[src/rtl/fp_norm_pkg.sv]
// Shared types and format helpers for the post-arithmetic normalizer.
package fp_norm_pkg;

  // Supported floating-point target formats.
  typedef enum logic [1:0] {
    FP16,
    FP32,
    FP64
  } fp_format_e;

  // Normalizer control states.
  typedef enum logic [1:0] {
    IDLE,
    NORM,
    DONE
  } norm_state_e;

  // Exponent field width of a format.
  function automatic int unsigned exp_bits(fp_format_e fmt);
    case (fmt)
      FP16:    return 5;
      FP64:    return 11;
      default: return 8;
    endcase
  endfunction

  // Stored mantissa width of a format (hidden bit excluded).
  function automatic int unsigned mant_bits(fp_format_e fmt);
    case (fmt)
      FP16:    return 10;
      FP64:    return 52;
      default: return 23;
    endcase
  endfunction

  // Total packed width of a format.
  function automatic int unsigned fp_width(fp_format_e fmt);
    return 1 + exp_bits(fmt) + mant_bits(fmt);
  endfunction

  // Width of the packed unrounded result: encoding + rs(2) + round_en + invalid + exp_cout(2).
  function automatic int unsigned ures_width(fp_format_e fmt);
    return fp_width(fmt) + 6;
  endfunction

endpackage

[src/rtl/fp_lzc_step.sv]
// Leading-zero count over a small window, saturated to the window size.
module fp_lzc_step #(
  parameter int unsigned STEP = 4
) (
  input  logic [STEP-1:0]            bits,
  output logic [$clog2(STEP+1)-1:0]  count
);

  localparam int unsigned CW = $clog2(STEP + 1);

  // Scan from LSB upward so the highest set bit decides the count last.
  always_comb begin
    // NOTE: a default before any conditional write keeps combinational logic latch-free.
    count = CW'(STEP);
    for (int i = 0; i < int'(STEP); i++) begin
      if (bits[i]) count = CW'(int'(STEP) - 1 - i);
    end
  end

endmodule

[src/rtl/fp_norm.sv]
// Sequential normalizer: aligns the hidden bit, gathers sticky and packs
// the unrounded result for the rounding stage. One transaction in flight.
module fp_norm
  import fp_norm_pkg::*;
#(
  parameter fp_format_e  FP_FORMAT  = FP32,
  parameter int unsigned IN_WIDTH   = 2 * (mant_bits(FP_FORMAT) + 1),
  parameter int unsigned SHIFT_STEP = 4
) (
  input  logic                                clk_i,
  input  logic                                rst_ni,
  input  logic                                valid_i,
  output logic                                ready_o,
  input  logic                                sign_i,
  input  logic [exp_bits(FP_FORMAT)+1:0]      exp_i,
  input  logic [IN_WIDTH-1:0]                 mant_i,
  input  logic                                sticky_i,
  input  logic                                special_i,
  input  logic [fp_width(FP_FORMAT)-1:0]      special_result_i,
  input  logic                                invalid_i,
  output logic                                valid_o,
  input  logic                                ready_i,
  output logic [ures_width(FP_FORMAT)-1:0]    urnd_result_o
);

  localparam int unsigned EXP_WIDTH  = exp_bits(FP_FORMAT);
  localparam int unsigned MANT_WIDTH = mant_bits(FP_FORMAT);
  localparam int unsigned EW         = EXP_WIDTH + 2;
  // The lookahead window sits below bit IN_WIDTH-1, so it can never exceed IN_WIDTH-1 bits.
  localparam int unsigned STEP       = (SHIFT_STEP < IN_WIDTH - 1) ? SHIFT_STEP : IN_WIDTH - 1;
  localparam int unsigned CW         = $clog2(STEP + 1);

  typedef struct packed {
    logic                  sign;
    logic [EXP_WIDTH-1:0]  exp;
    logic [MANT_WIDTH-1:0] mant;
  } fp_encoding_t;

  typedef struct packed {
    fp_encoding_t u_result;
    logic [1:0]   rs;
    logic         round_en;
    logic         invalid;
    logic [1:0]   exp_cout;
  } uround_res_t;

  norm_state_e         state_q, state_d;
  logic                sign_q;
  logic [EW-1:0]       exp_q;
  logic [IN_WIDTH-1:0] mant_q;
  logic                stk_q;
  logic                inv_q;
  uround_res_t         res_q;

  logic [CW-1:0]       shift_amt;
  logic [IN_WIDTH-1:0] fix_mant;
  logic [EW-1:0]       fix_exp;
  logic                fix_stk;
  uround_res_t         norm_res;
  uround_res_t         bypass_res;

  logic top_set, hidden_set;
  assign top_set    = mant_q[IN_WIDTH-1];
  assign hidden_set = mant_q[IN_WIDTH-2];

  fp_lzc_step #(
    .STEP (STEP)
  ) u_lzc (
    .bits  (mant_q[IN_WIDTH-2 -: STEP]),
    .count (shift_amt)
  );

  // State register.
  always_ff @(posedge clk_i or negedge rst_ni) begin
    if (!rst_ni) state_q <= IDLE;
    else         state_q <= state_d;
  end

  // Next-state logic.
  always_comb begin
    state_d = state_q;
    case (state_q)
      IDLE: if (valid_i) state_d = (special_i || mant_i == '0) ? DONE : NORM;
      NORM: if (top_set || hidden_set) state_d = DONE;
      DONE: if (ready_i) state_d = IDLE;
      default: state_d = IDLE;
    endcase
  end

  // Handshake outputs decoded from state.
  always_comb begin
    ready_o = (state_q == IDLE);
    valid_o = (state_q == DONE);
  end

  // Final alignment (carry-out right shift) and packing of the working value.
  always_comb begin
    fix_mant = mant_q;
    fix_exp  = exp_q;
    fix_stk  = stk_q;
    if (top_set) begin
      fix_mant = mant_q >> 1;
      fix_stk  = stk_q | mant_q[0];
      fix_exp  = exp_q + EW'(1);
    end
    norm_res               = '0;
    norm_res.u_result.sign = sign_q;
    norm_res.u_result.exp  = fix_exp[EXP_WIDTH-1:0];
    norm_res.u_result.mant = fix_mant[IN_WIDTH-3 -: MANT_WIDTH];
    norm_res.rs            = {fix_mant[IN_WIDTH-3-MANT_WIDTH],
                              (|fix_mant[IN_WIDTH-4-MANT_WIDTH:0]) | fix_stk};
    norm_res.round_en      = 1'b1;
    norm_res.invalid       = inv_q;
    norm_res.exp_cout      = fix_exp[EW-1 -: 2];
  end

  // Result for inputs that skip normalization: precomputed special or signed zero.
  always_comb begin
    bypass_res         = '0;
    bypass_res.invalid = invalid_i;
    if (special_i) bypass_res.u_result      = special_result_i;
    else           bypass_res.u_result.sign = sign_i;
  end

  // Datapath: latch operands, shift toward the hidden bit, register the packed result.
  always_ff @(posedge clk_i or negedge rst_ni) begin
    // NOTE: every datapath register is reset so no stale result survives an abort.
    if (!rst_ni) begin
      sign_q <= 1'b0;
      exp_q  <= '0;
      mant_q <= '0;
      stk_q  <= 1'b0;
      inv_q  <= 1'b0;
      res_q  <= '0;
    end else begin
      // NOTE: non-blocking assignments so all registers update from pre-edge values.
      case (state_q)
        IDLE: begin
          if (valid_i) begin
            inv_q <= invalid_i;
            if (special_i || mant_i == '0) begin
              res_q <= bypass_res;
            end else begin
              sign_q <= sign_i;
              exp_q  <= exp_i;
              mant_q <= mant_i;
              stk_q  <= sticky_i;
            end
          end
        end
        NORM: begin
          if (top_set || hidden_set) begin
            res_q <= norm_res;
          end else begin
            mant_q <= mant_q << shift_amt;
            exp_q  <= exp_q - EW'(shift_amt);
          end
        end
        default: ;
      endcase
    end
  end

  assign urnd_result_o = res_q;

endmodule

[config.mk]
export PLATFORM = ihp-sg13g2
export DESIGN_NAME = fp_norm
export DESIGN_NICKNAME = d
export VERILOG_FILES = /design/src/rtl/fp_norm_pkg.sv /design/src/rtl/fp_lzc_step.sv /design/src/rtl/fp_norm.sv
export SDC_FILE = /design/constraint.sdc
export NUM_CORES = 1
export LEC_CHECK = 0
export BUFFER_PORTS_ARGS = -buffer_cell sg13g2_buf_2
export CORE_MARGIN = 24
export CORE_UTILIZATION = 62
export CTS_CLUSTER_SIZE = 5
export DETAILED_ROUTE_END_ITERATION = 8
export MAX_ROUTING_LAYER = Metal4
export PLACE_DENSITY = 0.89
export SYNTH_ARGS = -nofsm -noshare
export SYNTH_HDL_FRONTEND = slang
export SYNTH_HIERARCHICAL = 1
export SYNTH_SLANG_ARGS = --single-unit
[constraint.sdc]
create_clock -name clk_i -period 4.4 [get_ports clk_i]
set_input_delay 0.22 -clock clk_i [delete_from_list [all_inputs] [get_ports clk_i]]
set_output_delay 0.22 -clock clk_i [all_outputs]
set_load 0.02 [all_outputs]
==> results by group, run 1 <==
Status
  • Status: finished with violations
  • Failing checks: max-fanout violations

Detailed routing
  • DR vias/cell: between 6 and 7
  • Pre-antenna DRT Iters: 5
  • Final ANT Viol Nets: 0
  • Total wire length: 27840 microns
  • Initial DRC Count: around 480
  • DR WL/cell: 28.91 microns
  • DR vias: 6478
  • DRC violations left: 0

Synthesis
  • #FFs+latches synth: just over 100
  • Largest family of logic cells by synthesized area: multiplexers
  • Mux contribution to synthesized area: 0.1791
  • Xor and xnor area share after synthesis: 0.01363
  • Post-synthesis compound-gate area fraction: 0.1694
  • Ys Warns: 4
  • Synth unique cells: 35
  • Top_reg_cell synth: dfrbpq_1
  • Post-Syn Area: 0.01278 sq mm
  • Syn Nets: between 800 and 900
  • Avg Cell Area, Syn: 16.53 sq um
  • Syn Inst Count: 773
  • Post-synthesis simple-gate area fraction: 0.1734
  • Sequential share of the synthesized area: 0.3873

Clocking
  • CTS tree: done
  • Cts repair resizes: 0
  • Clk slew on worst S/H paths: 30 ps
  • Hold Buf Count CTS: 0
  • CTS H-tree depth: 4
  • Max clock buf depth: 2
  • Number of buffers added for setup after CTS: 0
  • Sink Count: between 100 and 150
  • CTS buffer count: 17
  • Root Buffer: buf_8
  • Clk Latency, worst-skew pair: 290 ps

Flow run
  • Max_cap viols: 0

Place
  • Placed Instance Area: 0.01383 sq mm
  • Placed Instances: between 900 and 1000
  • PortBufs: 137
  • Place WS: 1949 ps
  • RD Place Congestion: 0.7137
  • HPWL after detailed placement: 22620 microns

Worst hold path
  • Hold depth: 2
  • Worst hold path class: in2reg

Pwr
  • VDD IR max: 5.292 mV
  • Leakage power: 445.1 nW
  • Logic pwr share: 0.428
  • Sw Ratio: 0.3133
  • Internal power: between 3 and 4 mW
  • Clk pwr share: 0.161
  • Psw: 1.611 mW
  • Power, Total: 5.143 mW
  • Flop pwr share: 0.411
  • PwrDens: 351.2 mW/mm^2

Floorplanning
  • Initial core utilization: 0.6365
  • Core area: 0.02007 sq mm
  • Num tapcells: 0
  • Die Ht: 191.6 microns
  • Rows: 37
  • Die width: 191.6 microns
  • Ports: 138
  • Die ar.: 0.03669 sq mm

Setup path
  • Cell Chain, Critical Path: buf_2 -> nor4_1 -> nand4_1 -> nor4_2 -> or2_1 -> buf_1 -> buf_1 -> buf_1 -> buf_1 -> buf_1 -> nand2_1 -> o21ai_1
  • CP peak stage delay: between 200 and 300 ps
  • CP delay by family, top: simple AND/OR/NAND/NOR gates
  • Critical-path top delay cell: nor4_1
  • Number of cells on the critical path: 12
  • Worst-path maximum fanout: 8
  • CP Launch Type: primary input
  • R2r worst-path depth: 10
  • WP data required: 4560 ps
  • Arr. time, crit path: 2380 ps
  • Crit-path most repeated cell: buf_1
  • Setup crit end kind: flip-flop
  • CP bufs+invs: 6
  • Crit path kind: in2reg

Global routing
  • Total GRT Usage: 0.1390
  • Pin count of the biggest net entering global routing: 17
  • First-pass GRT wire length: between 40000 and 50000 microns
  • Antenna violations before repair: 0
  • Gr ovfl total: 0
  • Vias in the first global route: approximately 6300

STA
  • Final hold viol count: 0
  • Setup violations, final: 0
  • Setup WS post-layout: 2178 ps
  • Post-route clock period utilization: 0.5050
  • Hold Worst Slack: 121.2 ps
  • Worst Tran Pin Value: 519.6 ps
  • Max Slew Vio Count: 0
  • F_max: roughly 0.45 GHz
  • Slew HR: 0.7928
  • Fin Setup TNS: 0 ps
  • Tmin final: 2222 ps
  • Final setup skew: between 4 and 5 ps
  • RSZ-0062 raised after global routing: no
  • Max-fanout violation count: 1

Final layout
  • Synth-to-layout area growth: 14.61%
  • Non-filler cells, final: 963
  • Layout Nets: between 1000 and 1500
  • Final design utilization: 0.7295
  • Commonest non-fill, non-tap cell in the layout: buf_2
  • Design Area, Final: 0.01464 sq mm
  • # diodes: 0
  • Commonest cells after routing, fill and taps aside: buf_2 (137), mux2_1 (124), o21ai_1 (102)
  • Layout cell share with drive strength beyond 1: 0.1776
==> layout make-up <==
class	count	area (sq um)
clock buffers	17	749.3
clock inverters	11	59.88
fillers	889	5429
inverters	12	76.20
multi-input cells	585	6842
flip-flops and latches	101	4948
repair buffers	237	1969
==> Yosys cell counts, types with 2 or more instances <==
| master | number | area, sq um |
|---|---|---|
| mux2_1 | 124 | 2250 |
| o21ai_1 | 102 | 925.3 |
| dfrbpq_1 | 101 | 4948 |
| nor2b_1 | 66 | 598.8 |
| nand2_1 | 65 | 471.7 |
| buf_1 | 46 | 333.8 |
| a221oi_1 | 41 | 595.1 |
| a21oi_1 | 40 | 362.9 |
| nand3_1 | 34 | 308.4 |
| nor2_1 | 20 | 145.2 |
| a22oi_1 | 14 | 151.9 |
| buf_8 | 13 | 306.6 |
| nor4_1 | 11 | 119.8 |
| buf_2 | 10 | 90.72 |
| inv_1 | 10 | 54.43 |
| a21o_1 | 9 | 114.3 |
| nor4_2 | 9 | 196.0 |
| nor3_1 | 8 | 72.58 |
| xnor2_1 | 8 | 116.1 |
| nand2b_1 | 6 | 54.43 |
| nand4_1 | 6 | 65.32 |
| or2_1 | 5 | 45.36 |
| xor2_1 | 4 | 58.06 |
| and2_1 | 3 | 27.22 |
| buf_16 | 3 | 136.1 |
| buf_4 | 3 | 43.55 |
| and4_1 | 2 | 29.03 |
| inv_4 | 2 | 21.77 |
| nand2b_2 | 2 | 29.03 |
==> sequential cells by signal, indices dropped and copies added, names as in the netlist <==
register	cells
exp_q	10
inv_q	1
mant_q	48
sign_q	1
state_q	2
stk_q	1
urnd_result_o	38
==> per-layer routing <==
metal | wire (microns) | GRT usage | vias up
Metal2 | 14320 | 0.2545 | 2954
Metal1 | - | - | 3267
Metal3 | 11850 | 0.1500 | 257
Metal4 | 1672 | 0.009177 | 0
Metal5 | 0 | - | -
==> kinds of logic after synthesis <==
| kind of cell | Yosys count |
|---|---|
| simple gates | 241 |
| buf+inv | 87 |
| xor+xnor | 12 |
| mux | 125 |
| compound gates | 207 |
| flops | 101 |
==> power by group through the flow <==
stage / combinational (mW) / sequential [mW] / clock, mW
after detailed placement: 2.16 / 2.12 / 0
after global placement: 2.12 / 2.10 / 0
final: 2.20 / 2.11 / 0.827
after global routing: 2.38 / 2.16 / 0.868
after CTS: 2.18 / 2.11 / 0.833
after floorplan: 1.75 / 2.09 / 0
==> worst paths after layout <==
| kind | start | endpoint | slack (ps) |
|---|---|---|---|
| max | mant_i[34] | mant_q[23] | 2180 |
| max reg2reg | mant_q[43] | mant_q[34] | 2290 |
| min in group asynchronous | rst_ni | exp_q[1] | 190 |
| max in group asynchronous | rst_ni | urnd_result_o[5] | 3190 |
| min reg2reg | urnd_result_o[2] | urnd_result_o[2] | 290 |
| min | sticky_i | stk_q | 120 |
Power figures use the tool's default switching activity.
==> inputs of run 2 (changes only) <==
--- a/config.mk
+++ b/config.mk
@@ -5,13 +5,14 @@
 export SDC_FILE = /design/constraint.sdc
 export NUM_CORES = 1
 export LEC_CHECK = 0
+export ABC_AREA = 1
 export BUFFER_PORTS_ARGS = -buffer_cell sg13g2_buf_2
 export CORE_MARGIN = 24
-export CORE_UTILIZATION = 62
+export CORE_UTILIZATION = 52
 export CTS_CLUSTER_SIZE = 5
 export DETAILED_ROUTE_END_ITERATION = 8
 export MAX_ROUTING_LAYER = Metal4
-export PLACE_DENSITY = 0.89
+export PLACE_DENSITY = 0.79
 export SYNTH_ARGS = -nofsm -noshare
 export SYNTH_HDL_FRONTEND = slang
 export SYNTH_HIERARCHICAL = 1
==> constraint.sdc (replaced) <==
create_clock -name clk_i -period 2 [get_ports clk_i]
set_input_delay 0.1 -clock clk_i [delete_from_list [all_inputs] [get_ports clk_i]]
set_output_delay 0.1 -clock clk_i [all_outputs]
set_load 0.02 [all_outputs]
==> results by group, run 2 <==
Synthesis
  • Synth area leaders: dfrbpq_1 (38%), nand2_1 (20%), o21ai_1 (13%), nand3_1 (6.5%), nand2b_1 (3.6%)
  • Synth top cells by count: nand2_1 (359), o21ai_1 (181), dfrbpq_1 (101), nand3_1 (93), inv_1 (73)
  • Cell taking the most area after synthesis: dfrbpq_1
  • Top_reg_cell synth: dfrbpq_1
  • #FFs+latches synth: 101
  • Syn Inst Count: 1074
  • Syn Nets: 1172
  • Most frequent cell after synthesis: nand2_1
  • Sequential share of the synthesized area: 0.3796
  • Post-Syn Area: 0.01303 sq mm
  • Ys Warns: 4
  • Synth top area share: 0.3796
  • Avg Cell Area, Syn: around 12 sq um
  • Synth unique cells: 31

Global routing
  • First-pass GRT wire length: 46470 microns
  • Antenna violations before repair: 0
  • Gr ovfl total: 0
  • Vias in the first global route: between 7000 and 8000
  • Total GRT Usage: 0.1293
  • Pin count of the biggest net entering global routing: 17

Final layout
  • Commonest cells after routing, fill and taps aside: nand2_1 (359), o21ai_1 (181), buf_2 (144)
  • Layout cell share with drive strength beyond 1: 0.1433
  • Max reg flops: 48
  • Synth-to-layout area growth: 18.22%
  • # diodes: 0
  • Reg with most FFs: mant_q
  • Layout Nets: about 1400
  • Commonest non-fill, non-tap cell in the layout: nand2_1
  • Non-filler cells, final: 1298

Setup path
  • WP data required: 2170 ps
  • CP Launch Type: primary input
  • CP peak stage delay: 360 ps
  • Worst-path maximum fanout: 8
  • Crit path kind: in2reg
  • Critical-path top delay cell: dlygate4sd3_1
  • Cell Chain, Critical Path: dlygate4sd3_1 -> buf_2 -> nor3_1 -> nand4_1 -> nor3_1 -> nand2b_1 -> nand3_1 -> nand2_2 -> buf_1 -> buf_1 -> a21oi_1 -> nand2b_1
  • Arr. time, crit path: 1970 ps
  • Setup crit end kind: flip-flop

Clocking
  • Clk slew on worst S/H paths: about 30 ps
  • Max clock buf depth: 2
  • Sink Count: 101
  • Root Buffer: buf_8
  • CTS tree: done
  • Clk Latency, worst-skew pair: 300 ps
  • CTS H-tree depth: 4
  • CTS buffer count: 17
  • Cts repair resizes: 0

Status
  • Failing checks: max-fanout violations
  • Status: finished with violations

Floorplanning
  • Die width: 206.3 microns
  • Initial core utilization: 0.5326
  • Core area: between 0.02 and 0.025 sq mm
  • Rows: 41
  • Num tapcells: 0
  • Ports: around 140
  • Die ar.: approximately 0.043 sq mm
  • Die Ht: between 200 and 250 microns

Detailed routing
  • Total wire length: 29750 microns
  • DRC violations left: 0
  • DR vias/cell: 5.700
  • Final ANT Viol Nets: 0
  • Initial DRC Count: slightly above 400
  • DR vias: 7398
  • Pre-antenna DRT Iters: 5
  • DR WL/cell: 22.92 microns

STA
  • Worst Tran Pin Value: 443.6 ps
  • Max-fanout violation count: 1
  • Final setup skew: 10.42 ps
  • Post-route clock period utilization: 0.8973
  • Final hold viol count: 0
  • Tmin final: 1795 ps
  • RSZ-0062 raised after global routing: no
  • Fin Setup TNS: 0 ps
  • Max Slew Vio Count: 0
  • F_max: 0.5572 GHz
  • Setup violations, final: 0
  • Slew HR: 0.8231

Pwr
  • VDD IR max: around 16 mV
  • PwrDens: ~670 mW/mm^2
  • Leakage power: 646.2 nW

Worst hold path
  • Worst hold path class: in2reg

Place
  • HPWL after detailed placement: between 20000 and 25000 microns
  • RD Place Congestion: between 0.6 and 0.7
  • Placed Instances: 1263
  • PortBufs: 137

Flow run
  • Max_cap viols: 0
## run 2: final cells by class
type / count / area [sq um]
Clock buffer: 17 / 749.3
Clock inverter: 11 / 59.88
Fill cell: 1348 / 9065
Inverter: 80 / 455.4
Multi-Input combinational cell: 821 / 6882
Sequential cell: 101 / 4948
Timing Repair Buffer: 268 / 2315
## run 2: routing by layer
layer	track usage	vias to the layer above	routed length (microns)
Metal2	0.2252	3266	15280
Metal3	0.1544	145	13680
Metal1	-	3987	-
Metal4	0.001044	0	787
Metal5	-	-	0
## run 2: path summary, 6_finish.rpt
path | startpoint | to | slack [ps] | depth (start not counted)
setup reg to reg | mant_q[43] | mant_q[22] | 230 | 13
hold reg to reg | urnd_result_o[21] | urnd_result_o[21] | 280 | 2
setup / recovery | mant_i[0] | exp_q[8] | 210 | 12
min in group asynchronous | rst_ni | stk_q | 40 | 1
hold / removal | special_result_i[28] | urnd_result_o[34] | 30 | 3
max in group asynchronous | rst_ni | mant_q[38] | 1350 | 4
## run 2: where the power goes
group | switching, mW | total, mW | internal, mW
sequential | 0.376 | 4.35 | 3.97
clock | 0.614 | 1.83 | 1.21
combinational | 2.51 | 4.08 | 1.57
total | 3.50 | 10.3 | 6.75
## run 2: cells by family after synthesis
family / after synthesis / share of synthesized area
AO/OA/AOI/OAI: 216 / 0.1524
buffers and inverters: 152 / 0.09243
XOR/XNOR: 3 / 0.003341
AND/OR/NAND/NOR: 599 / 0.3680
multiplexers: 3 / 0.004176
flip-flops: 101 / 0.3796
## run 2: stage by stage
| stage | util | power [mW] | setup slack [ps] | hold slack (ps) | area [sq um] |
|---|---|---|---|---|---|
| after global placement | 0.5926 | 8.281 | 198.2 | 277.3 | 14500 |
| after detailed placement | 0.5926 | 8.382 | 169.8 | 280.3 | 14500 |
| final | 0.6296 | 10.25 | 205.4 | 25.53 | 15410 |
| after floorplan | - | 7.248 | 639.5 | 197.0 | 13030 |
| after global routing | 0.6296 | 10.92 | 23.22 | 4.459 | 15410 |
| after CTS | 0.6284 | 10.25 | 101.9 | 0.3476 | 15380 |
## run 2: worst max-delay path: cells and delay by family
kind	cells	cell delay [ps]
buffers and inverters	4	760
AOI/OAI and AO/OA	1	100
and+or+nand+nor	7	1010
## run 2: repair_timing
action,in CTS,in global routing
hold buffers,4,1
endpoints found under the setup margin,0,18
setup buffers,0,2
endpoints found under the hold margin,4,1
==> inputs of run 3 (changes only) <==
--- a/config.mk
+++ b/config.mk
@@ -5,14 +5,13 @@
 export SDC_FILE = /design/constraint.sdc
 export NUM_CORES = 1
 export LEC_CHECK = 0
-export ABC_AREA = 1
 export BUFFER_PORTS_ARGS = -buffer_cell sg13g2_buf_2
 export CORE_MARGIN = 24
 export CORE_UTILIZATION = 52
 export CTS_CLUSTER_SIZE = 5
 export DETAILED_ROUTE_END_ITERATION = 8
 export MAX_ROUTING_LAYER = Metal4
-export PLACE_DENSITY = 0.79
+export PLACE_DENSITY = 0.8
 export SYNTH_ARGS = -nofsm -noshare
 export SYNTH_HDL_FRONTEND = slang
 export SYNTH_HIERARCHICAL = 1
==> results by group, run 3 (same netlist as run 1, synthesis figures left out) <==
Status
  • Status: finished with violations
  • Failing checks: max-fanout violations

Clocking
  • Root Buffer: buf_8
  • CTS H-tree depth: 4
  • Clk Latency, worst-skew pair: 300 ps
  • Number of buffers added for setup after CTS: 0
  • Clk slew on worst S/H paths: 30 ps
  • Sink Count: 101
  • Max clock buf depth: 2
  • CTS buffer count: 17
  • CTS tree: done

Detailed routing
  • Metal4 wire length: approximately 1600 microns
  • Metal2 Routed Length: 15280 microns
  • Initial DRC Count: 457
  • WL Metal3: 12160 microns
  • Final ANT Viol Nets: 0
  • Top layer in use: Metal4
  • DR WL/cell: 29.46 microns
  • DRC violations left: 0
  • Pre-antenna DRT Iters: 5
  • DR vias/cell: 6.455
  • Total wire length: about 29000 microns
  • DR vias: 6358

Worst hold path
  • Worst hold path class: in2reg
  • Hold path start: exp_i[3]

Setup path
  • Worst-path maximum fanout: 8
  • Reg2Reg Launch Point: mant_q[43]
  • Crit-path most repeated cell: buf_2
  • Cell Chain, Critical Path: nor2_1 -> nor3_1 -> buf_1 -> buf_2 -> buf_2 -> mux2_1 -> nor2b_1 -> a221oi_1 -> o21ai_1
  • Setup crit end kind: flip-flop
  • Reg2Reg Setup Slack: 150 ps
  • CP Launch Type: flip-flop
  • Crit path kind: reg2reg
  • CP startpoint: mant_q[43]
  • Crit Reg-Reg Endpoint: mant_q[31]
  • Arr. time, crit path: 2020 ps
  • Critical-path top delay cell: nor3_1
  • CP peak stage delay: 280 ps
  • R2r worst-path depth: 9
  • WP data required: 2170 ps
  • Crit path to: mant_q[31]

Floorplanning
  • Core area: 0.02366 sq mm
  • Die Ht: 204.8 microns
  • Initial core utilization: 0.5400
  • Die width: 204.8 microns
  • Die ar.: about 0.042 sq mm
  • Num tapcells: 0
  • Ports: 138
  • Rows: 40

Global routing
  • Pin count of the biggest net entering global routing: 17
  • Gr ovfl total: 0
  • Total GRT Usage: 0.1275
  • Antenna violations before repair: 0
  • Vias in the first global route: 6553
  • First-pass GRT wire length: 44570 microns

Place
  • PortBufs: approximately 140
  • RD Place Congestion: about 0.66
  • HPWL after detailed placement: 23750 microns
  • Placed Instances: approximately 950

STA
  • Max-fanout violation count: 1
  • Setup violations, final: 0
  • Tmin final: about 1900 ps
  • RSZ-0062 raised after global routing: no
  • Post-route clock period utilization: 0.9253
  • Final setup skew: between 3 and 4 ps
  • F_max: 0.5404 GHz
  • Final hold viol count: 0
  • Worst Tran Pin Value: 406.0 ps
  • Fin Setup TNS: 0 ps
  • Max Slew Vio Count: 0
  • Slew HR: 0.8381

Pwr
  • Sw Ratio: 0.3090
  • Leakage power: 642.4 nW
  • Psw: 3.548 mW
  • Logic pwr share: 0.439
  • Internal power: 7.934 mW
  • Flop pwr share: 0.403
  • Clk pwr share: 0.158
  • PwrDens: roughly 760 mW/mm^2
  • VDD IR max: 8.605 mV

Final layout
  • Reg with most FFs: mant_q
  • Layout Nets: 1074
  • Commonest cells after routing, fill and taps aside: buf_2 (156), mux2_1 (124), o21ai_1 (102)
  • Commonest non-fill, non-tap cell in the layout: buf_2
  • Non-filler cells, final: 985
  • Layout cell share with drive strength beyond 1: 0.2051
  • # diodes: 0
  • Max reg flops: 48
  • Synth-to-layout area growth: 17.69%

Flow run
  • Max_cap viols: 0
run 3: worst max-delay path: cells and delay by family (launching register included):
family	cells	cell delay [ps]
AO/OA/AOI/OAI	2	190
buffers and inverters	3	620
flip-flops	1	260
multiplexers	1	210
AND/OR/NAND/NOR	3	450
run 3: layout make-up:
class / instances / area [sq um]
fill: 1198 / 8622
inverter: 12 / 76.20
clock inverter: 11 / 59.88
sequential: 101 / 4948
timing repair buffer: 259 / 2362
multi-input combinational: 585 / 6842
clock buffer: 17 / 749.3
run 3: power by group through the flow:
stage | sequential (mW) | combinational (mW) | clock (mW)
2_1_floorplan | 4.60 | 3.85 | 0
3_3_place_gp | 4.62 | 4.89 | 0
3_5_place_dp | 4.65 | 4.98 | 0
4_1_cts | 4.63 | 5.02 | 1.84
5_1_grt | 4.74 | 5.47 | 1.92
6_report | 4.63 | 5.04 | 1.81
run 3: per-layer routing:
metal | track usage | vias up
Metal3 | 0.1415 | 252
Metal5 | - | -
Metal4 | 0.005666 | 0
Metal2 | 0.2315 | 2800
Metal1 | - | 3306
run 3: through the flow:
step / hold WS (ps) / total power [mW] / cell area, sq um / util / setup slack, ps
2_1_floorplan: 197.0 / 8.450 / 12780 / - / 589.1
3_3_place_gp: 271.8 / 9.508 / 14150 / 0.5982 / 277.2
3_5_place_dp: 277.9 / 9.633 / 14160 / 0.5985 / 202.2
4_1_cts: 6.201 / 11.50 / 15030 / 0.6354 / 145.3
5_1_grt: 22.52 / 12.13 / 15040 / 0.6356 / 47.28
6_report: 21.14 / 11.48 / 15040 / 0.6356 / 149.4
run 3: worst min path at each step:
stage / endpoint / cells after the start
6_report: exp_q[3] / 3
5_1_grt: exp_q[6] / 3
4_1_cts: exp_q[3] / 3
3_5_place_dp: urnd_result_o[37] / 2
3_3_place_gp: urnd_result_o[2] / 2
2_1_floorplan: exp_q[0] / 0
run 3: what timing repair did:
action,4_1_cts,5_1_grt
gates resized for setup,0,2
hold buffers,4,0
endpoints found under the setup margin,0,3
endpoints found under the hold margin,4,0
